[src/rtl/demux_pkg.sv]
// Shared constants and state encoding for the 1:2 packet router.
package demux_pkg;

  localparam int unsigned WIDTH_DEF = 8;
  localparam int unsigned CNTW_DEF  = 8;

  typedef enum logic {
    ST_IDLE  = 1'b0,
    ST_ROUTE = 1'b1
  } state_e;

endpackage

[src/rtl/out_slot.sv]
// One-entry valid/ready register slice feeding one router output.
module out_slot
  import demux_pkg::*;
#(
  parameter int unsigned WIDTH = WIDTH_DEF
) (
  input  logic             clk,
  input  logic             rst,
  input  logic             load,
  input  logic [WIDTH-1:0] d,
  input  logic             last,
  input  logic             ready,
  output logic             valid,
  output logic [WIDTH-1:0] q,
  output logic             q_last,
  output logic             free
);

  // Load wins over drain so a simultaneous load+drain keeps the slot full.
  always_ff @(posedge clk or posedge rst) begin
    if (rst) begin
      valid  <= 1'b0;
      q      <= '0;
      q_last <= 1'b0;
    end else if (load) begin
      valid  <= 1'b1;
      q      <= d;
      q_last <= last;
    end else if (ready) begin
      valid  <= 1'b0;
    end
  end

  assign free = !valid || ready;

endmodule

[src/rtl/demux_1x2_packet_router.sv]
// Steers one packet stream to y0 or y1; the select is locked for a whole packet.
module demux_1x2_packet_router
  import demux_pkg::*;
#(
  parameter int unsigned WIDTH = WIDTH_DEF,
  parameter int unsigned CNTW  = CNTW_DEF
) (
  input  logic             clk,
  input  logic             rst,
  input  logic [WIDTH-1:0] in_data,
  input  logic             in_valid,
  input  logic             in_last,
  output logic             in_ready,
  input  logic             s,
  output logic [WIDTH-1:0] y0_data,
  output logic             y0_valid,
  output logic             y0_last,
  input  logic             y0_ready,
  output logic [WIDTH-1:0] y1_data,
  output logic             y1_valid,
  output logic             y1_last,
  input  logic             y1_ready,
  output logic             busy,
  output logic [CNTW-1:0]  cnt0,
  output logic [CNTW-1:0]  cnt1
);

  state_e          state_q, state_d;
  logic            sel_q, sel_d;
  logic [CNTW-1:0] cnt0_q, cnt1_q;
  logic            inc0, inc1;
  logic            tgt, accept;
  logic            free0, free1;
  logic            load0, load1;

  // Destination is the live select only between packets.
  assign tgt      = (state_q == ST_IDLE) ? s : sel_q;
  assign in_ready = tgt ? free1 : free0;
  assign accept   = in_valid && in_ready;
  assign load0    = accept && !tgt;
  assign load1    = accept && tgt;

  out_slot #(.WIDTH(WIDTH)) u_slot0 (
    .clk    (clk),
    .rst    (rst),
    .load   (load0),
    .d      (in_data),
    .last   (in_last),
    .ready  (y0_ready),
    .valid  (y0_valid),
    .q      (y0_data),
    .q_last (y0_last),
    .free   (free0)
  );

  out_slot #(.WIDTH(WIDTH)) u_slot1 (
    .clk    (clk),
    .rst    (rst),
    .load   (load1),
    .d      (in_data),
    .last   (in_last),
    .ready  (y1_ready),
    .valid  (y1_valid),
    .q      (y1_data),
    .q_last (y1_last),
    .free   (free1)
  );

  always_ff @(posedge clk or posedge rst) begin
    if (rst) begin
      state_q <= ST_IDLE;
      sel_q   <= 1'b0;
      cnt0_q  <= '0;
      cnt1_q  <= '0;
    end else begin
      state_q <= state_d;
      sel_q   <= sel_d;
      if (inc0) cnt0_q <= cnt0_q + CNTW'(1);
      if (inc1) cnt1_q <= cnt1_q + CNTW'(1);
    end
  end

  // Next state; counters bump when a packet's last beat is accepted.
  always_comb begin
    state_d = state_q;
    sel_d   = sel_q;
    inc0    = 1'b0;
    inc1    = 1'b0;
    case (state_q)
      ST_IDLE: begin
        if (accept) begin
          if (in_last) begin
            inc0 = !s;
            inc1 = s;
          end else begin
            sel_d   = s;
            state_d = ST_ROUTE;
          end
        end
      end
      ST_ROUTE: begin
        if (accept && in_last) begin
          inc0    = !sel_q;
          inc1    = sel_q;
          state_d = ST_IDLE;
        end
      end
    endcase
  end

  assign busy = (state_q == ST_ROUTE);
  assign cnt0 = cnt0_q;
  assign cnt1 = cnt1_q;

endmodule

[config.mk]
export PLATFORM = asap7
export DESIGN_NAME = demux_1x2_packet_router
export DESIGN_NICKNAME = d
export VERILOG_FILES = /design/src/rtl/demux_pkg.sv /design/src/rtl/out_slot.sv /design/src/rtl/demux_1x2_packet_router.sv
export SDC_FILE = /design/constraint.sdc
export NUM_CORES = 1
export LEC_CHECK = 0
export BUFFER_PORTS_ARGS = -buffer_cell BUFx2_ASAP7_75t_R
export CORE_MARGIN = 1.2
export CORE_UTILIZATION = 30
export CORNER = BC
export DETAILED_ROUTE_END_ITERATION = 8
export HOLD_SLACK_MARGIN = 5.0
export PLACE_DENSITY = 0.63
export SYNTH_ARGS = -nofsm -noshare
export SYNTH_HDL_FRONTEND = slang
export SYNTH_HIERARCHICAL = 1
export SYNTH_MINIMUM_KEEP_SIZE = 0
export SYNTH_SLANG_ARGS = --single-unit
[constraint.sdc]
# times in ps, capacitances in fF
create_clock -name clk -period 250 [get_ports clk]
set_input_delay 75 -clock clk [delete_from_list [all_inputs] [get_ports clk]]
set_output_delay 75 -clock clk [all_outputs]
set_load 2 [all_outputs]
==> summary.md, run 1 <==
| Metric | Value |
|---|---|
| Initial Util | `31.1%` |
| Hold Path Class | `reg2reg` |
| DR pass1 iterations | `2` |
| Seq/Total Area, Yosys | `53.8%` |
| RSZ-0062 raised after global routing | `no` |
| Share of cells above drive strength 1 | `37.1%` |
| Final net count | `289` |
| Startpoint Class | `flop` |
| Data arrival, critical path | `166 ps` |
| Layout area overhead | `29.9%` |
| Worst Path Required | `175 ps` |
| Core Footprint | `86.3 µm²` |
| GRT overflow | `0` |
| Via count | `1,788` |
| Largest net degree at the start of global routing | `20` |
| Placed cell areas | `33.7 µm²` |
| Placement Rows | `34` |
| Lkg Pwr | `17.0 nW` |
| First-pass GRT wire length | `833 µm` |
| Clk_skew | `4.55 ps` |
| Most frequent cells after synthesis | `INVx1 (41), DFFASRHQNx1 (38), NAND2x1 (25), OA21x2 (18), OR3x1 (8)` |
| Max cap viols | `0` |
| Yosys top cell area share | `53.8%` |
| Post-Syn Area | `26.8 µm²` |
| CTS tree | `built` |
| Synth async-reset ratio | `100%` |
| Avg WL per Cell | `1.50 µm` |
| Post-route cell area | `34.8 µm²` |
| Hold Vio Cnt, Final | `0` |
| Latest clock arrival within the worst-skew pair | `39 ps` |
| Yosys reg bits | `38` |
| Pwr Density | `33,500 nW/µm²` |
| Cell taking the most area after synthesis | `DFFASRHQNx1` |
| WL final | `516 µm` |
| Crit share post-route | `96.4%` |
| Clock Pin Slew Worst Setup and Hold Paths | `27 ps` |
| Worst Path Max Fanout | `4` |
| Num Clock Sinks | `38` |
| Status | `finished clean` |
| Hold_buf cts | `0` |
| Post-detailed-route count of antenna-violating nets | `0` |
| DRC Markers | `0` |
| GP Congestion | `0.500` |
| Slowest CP cell | `DFFASRHQNx1` |
| Fmax | `4150 MHz` |
| Top delay family on crit path | `flip-flops` |
| Peak supply drop | `6270 µV` |
| HPWL Detailed | `410 µm` |
| Synth Area per Inst | `0.148 µm²` |
| Leading post-synthesis cells by cell area | `DFFASRHQNx1 (54%), NAND2x1 (8.2%), OA21x2 (6.9%), INVx1 (6.7%), XNOR2x2 (4.2%)` |
| Filler instances | `457` |
| Setup CP Type | `reg2out` |
| TritonCTS Buffers | `5` |
| Worst path buffer plus inverter count | `2` |
| Vias per cell | `5.21` |
| Die ar. | `140 µm²` |
| Die height | `11.8 µm` |
| Slew margin rel. | `65.9%` |
| Max clock buf depth | `2` |
| ANT cells | `0` |
| # IOs | `53` |
| Final TNS setup | `0 ps` |
| CTS root buffer | `BUFx2` |
| Initial DRC Count | `43` |
| Final Slew Violations | `0` |
| Die Width | `11.8 µm` |
| Min Clock Period, post-route | `241 ps` |
| Library cells used by synthesis | `22` |
| Slowest stage delay, CP | `46 ps` |
| YS warnings | `34` |
| Crit path cell chain | `BUFx6f, NAND2x1, AND3x1, AO21x1, BUFx2` |
| Syn Inst Count | `181` |
| Port buffer count | `52` |
| Primary FF master, synth | `DFFASRHQNx1` |
| Worst Tran Pin Value | `109 ps` |
| Crit end category | `output port` |
| CTS H-tree lvls | `2` |
| Most instantiated library cell after synthesis | `INVx1` |
| Vias in the first global route | `1,730` |
| Setup violations, final | `0` |
| GRT Util Overall | `4.70%` |
## placed cells by master (no fill, tap or decap)
| cell type | Yosys | routed |
|---|---|---|
| AO21x1 | 1 | 1 |
| BUFx3 | 0 | 1 |
| AOI21x1 | 2 | 2 |
| OR2x2 | 3 | 3 |
| XNOR2x2 | 7 | 7 |
| OR4x1 | 5 | 5 |
| BUFx6f | 3 | 1 |
| OR3x2 | 1 | 1 |
| AND2x4 | 1 | 1 |
| BUFx2 | 0 | 58 |
| OA21x2 | 18 | 18 |
| AND5x1 | 1 | 1 |
| TIEHIx1 | 3 | 38 |
| XNOR2x1 | 4 | 4 |
| NAND2x2 | 0 | 1 |
| AND2x2 | 6 | 6 |
| INVx1 | 41 | 41 |
| BUFx12 | 0 | 1 |
| BUFx8 | 0 | 1 |
| OAI21x1 | 6 | 6 |
| AND4x1 | 1 | 1 |
| OR5x1 | 1 | 1 |
| AND3x1 | 3 | 3 |
| INVx5 | 3 | 3 |
| DFFASRHQNx1 | 38 | 38 |
| NAND2x1 | 25 | 24 |
| OR3x1 | 8 | 8 |
## state kept, by name (all words and copies together) (netlist names), 8 cells and up
name,flops
cnt0,8
u_slot0/q,8
cnt1,8
u_slot1/q,8
## repair_timing
action / 4_1_cts / 5_1_grt
setup buffers: 1 / 1
setup endpoints to repair: 1 / 1
resized for setup: 0 / 1
## worst paths after layout
kind	cells after the start	slack, ps	from	endpoint
setup / recovery	5	9	busy	in_ready
hold / removal	2	42	cnt1[7]	cnt1[7]
setup reg to reg	8	53	busy	u_slot1/q[7]
hold reg to reg	2	42	cnt1[7]	cnt1[7]
max in group asynchronous	2	169	rst	cnt0[7]
min in group asynchronous	2	49	rst	u_slot1/valid
## cell type report
class / instances / area [µm²] / area share, %
Sequential cell: 38 / 14.4 / 41.4
Multi-Input combinational cell: 93 / 9.77 / 28.1
Timing Repair Buffer: 54 / 4.02 / 11.6
Inverter: 44 / 2.10 / 6.04
Tap cell: 68 / 1.98 / 5.70
Tie cell: 38 / 1.66 / 4.78
Clock buffer: 8 / 0.846 / 2.43
## logic make-up (layout without fill, tap and decap cells)
logic type,count (synthesis),count (layout),synth area share (%)
other,3,38,0.490
XOR/XNOR,11,11,6.80
AO/OA/AOI/OAI,27,27,10.7
AND/OR/NAND/NOR,55,55,18.8
flip-flops,38,38,53.8
buffers and inverters,47,106,9.47
## stage by stage
stage	setup WS, ps	power, mW	instances	hold slack, ps	util, %
3_3_place_gp	13.6	1.01	333	42.0	39.0
4_1_cts	2.35	1.17	342	42.5	40.2
2_1_floorplan	39.0	0.866	216	43.8	-
3_5_place_dp	12.8	1.01	333	42.2	39.0
5_1_grt	0.544	1.21	343	44.7	40.3
6_report	8.92	1.16	343	42.1	40.3
## layer usage
metal  global-route usage, %  wire length [µm]  vias up  share of wire [%]
M3                      8.69               234       91                 45
M7                         0                 0        -                  0
M1                         -                 -      692                  -
M6                         0                 0        0                  0
M5                      1.79                25        0                4.8
M4                      2.34                52       21                 10
M2                      10.4               203      984                 39
## where the power goes
group	internal, mW	switching, mW
sequential	0.373	0.0865
combinational	0.281	0.273
clock	0.0769	0.0740
## worst reg2reg max path: stages (launching register included)
cell and delay [ps]:
DFFASRHQNx1 46, BUFx6f 16, INVx5 8, NAND2x2 10, BUFx3 17, AND4x1 33
INVx5 18, NAND2x1 20, OA21x2 17
Power figures use the tool's default switching activity.
==> run 2, diff against run 1 <==
Settings changed: PLACE_DENSITY 0.63 to 0.65.
Clock period 250 ps to 194 ps, I/O delays scaled along.
==> summary.md, run 2 (synthesis results as in run 1) <==
| Metric | Value |
|---|---|
| Status | `finished with violations` |
| Failing checks | `negative setup slack` |
| Pwr Density | `43,000 nW/µm² (+29%)` |
| First-pass GRT wire length | `848 µm (+1.8%)` |
| Slew margin rel. | `64.8% (-1.1 points)` |
| Die ar. | `140 µm² (unchanged)` |
| Initial Util | `31.1% (unchanged)` |
| WL final | `527 µm (+2.1%)` |
| Core Footprint | `86.3 µm² (unchanged)` |
| Min Clock Period, post-route | `228 ps` |
| Reg-to-reg slack, setup | `-4 ps (-56 ps)` |
| GRT Util Overall | `4.75% (+0.051 points)` |
| Die Width | `11.8 µm (unchanged)` |
| Final TNS setup | `-58.5 ps (-58.5 ps)` |
| Latest clock arrival within the worst-skew pair | `39 ps (about the same)` |
| # IOs | `53 (unchanged)` |
| Worst Path Max Fanout | `4 (unchanged)` |
| Crit path cell chain | `NAND2x1, AND3x1, AO21x1, BUFx3` |
| M4 routed WL | `58 µm (+12%)` |
| Fmax | `4390 MHz` |
| Hold Vio Cnt, Final | `0 (unchanged)` |
| Setup violations, final | `9 (+9)` |
| Final net count | `305 (+5.5%)` |
| Hold_buf cts | `0 (unchanged)` |
| RSZ-0062 raised after global routing | `yes` |
| Peak supply drop | `8540 µV (+36%)` |
| Avg WL per Cell | `1.47 µm (-2.4%)` |
| TritonCTS Buffers | `5 (unchanged)` |
| Slowest CP cell | `DFFASRHQNx1` |
| Clk_skew | `3.14 ps (-1.41 ps)` |
| Slowest stage delay, CP | `62 ps (+16 ps)` |
| Final Power | `1.57 mW (+35%)` |
| DR pass1 iterations | `2 (unchanged)` |
| Die height | `11.8 µm (unchanged)` |
| Initial DRC Count | `42 (-2.3%)` |
| Vias per cell | `5.21 (about the same)` |
| Crit share post-route | `117%` |
| DP Worst Slack | `-8.07 ps (-20.8 ps)` |
| CTS root buffer | `BUFx2` |
| CTS H-tree lvls | `2 (unchanged)` |
| Startpoint Class | `flop` |
| Placement Rows | `34 (unchanged)` |
| M2 wire length | `211 µm (+3.9%)` |
| Final Slew Violations | `0 (unchanged)` |
| Most frequent cells in the layout | `BUFx2 (57), INVx1 (41), DFFASRHQNx1 (38), TIEHIx1 (38), NAND2x1 (19)` |
| Commonest non-fill, non-tap cell in the layout | `BUFx2` |
| Max cap viols | `0 (unchanged)` |
| Hold Path Class | `in2async` |
| GRT overflow | `0 (unchanged)` |
| DRC Markers | `0 (unchanged)` |
| Post-detailed-route count of antenna-violating nets | `0 (unchanged)` |
| Clock Pin Slew Worst Setup and Hold Paths | `25 ps (-2 ps)` |
| Data arrival, critical path | `170 ps (+4 ps)` |
| HPWL Detailed | `407 µm (-0.83%)` |
| Worst Path Required | `136 ps (-39 ps)` |
| Cells after DPL | `344 (+3.3%)` |
| Port buffer count | `52 (unchanged)` |
| Layout area overhead | `36.5%` |
| ANT cells | `0 (unchanged)` |
| Setup CP Type | `reg2out` |
| Worst r2r src | `busy` |
| M3 WL | `237 µm (+1.3%)` |
| Filler instances | `435 (-4.8%)` |
| Crit end category | `output port` |
| Largest net degree at the start of global routing | `20 (unchanged)` |
| Max clock buf depth | `2 (unchanged)` |
| Via count | `1,871 (+4.6%)` |
| Final cell count without fillers | `359 (+4.7%)` |
| Num Clock Sinks | `38 (unchanged)` |
| Lkg Pwr | `19.2 nW (+13%)` |
| Worst setup startpoint | `busy` |
| Vias in the first global route | `1,797 (+3.9%)` |
| Worst Tran Pin Value | `113 ps (+3.52 ps)` |
| GP Congestion | `0.501 (+0.38%)` |
| Share of cells above drive strength 1 | `43.0% (+5.9 points)` |
| CTS tree | `built` |
| Final WS setup | `-33.9 ps (-42.8 ps)` |
[run 2: where the power goes]
group          total [mW]  leakage, nW  switching, mW  internal (mW)
Sequential          0.605         4.52          0.124          0.481
Clock               0.195        0.641         0.0954         0.0992
Combinational       0.774         14.0          0.366          0.407
Total                1.57         19.2          0.586          0.987
[run 2: final cells by class]
class | instances | area [µm²] | share of cell area, %
inverter | 44 | 2.10 | 5.74
tap | 68 | 1.98 | 5.42
tie | 38 | 1.66 | 4.55
timing repair inverter | 2 | 0.146 | 0.399
sequential | 38 | 14.4 | 39.4
clock buffer | 8 | 0.846 | 2.31
timing repair buffer | 68 | 5.32 | 14.6
multi-input combinational | 93 | 10.1 | 27.6
[run 2: repair_timing]
item | 4_1_cts | 5_1_grt
cloned | 0 | 2
endpoints found under the setup margin | 1 | 12
pin swaps | 3 | 18
resized for setup | 3 | 10
setup buffers | 2 | 4
[run 2: metrics by stage]
step | hold slack [ps] | utilization (%) | cell area [µm²]
6_report | 31.1 | 42.4 | 36.6
2_1_floorplan | 43.8 | - | 28.3
3_5_place_dp | 42.0 | 40.1 | 34.6
5_1_grt | 30.4 | 42.4 | 36.6
4_1_cts | 31.0 | 41.4 | 35.7
3_3_place_gp | 41.9 | 40.1 | 34.6
[run 2: critical path, delay by kind of cell, from the launching register on]
kind / cells / cell delay (ps)
DFF: 1 / 62
and+or+nand+nor: 2 / 42
buffers and inverters: 1 / 14
AOI/OAI and AO/OA: 1 / 12
[run 2: path summary, 6_finish.rpt]
| check | end | cells past startpoint |
|---|---|---|
| max | in_ready | 4 |
| min | u_slot0/valid | 2 |
| max reg2reg | u_slot1/q[6] | 6 |
| min reg2reg | cnt1[7] | 2 |
| max in group asynchronous | cnt0[4] | 2 |
| min in group clk | u_slot0/q[5] | 2 |
[run 2: routing by layer]
layer	track usage, %	part of all wire [%]	up-vias
M7	0	0	-
M6	0	0	0
M5	1.52	3.8	0
M4	2.40	11	24
M3	8.89	45	105
M2	10.6	40	1020
M1	-	-	722
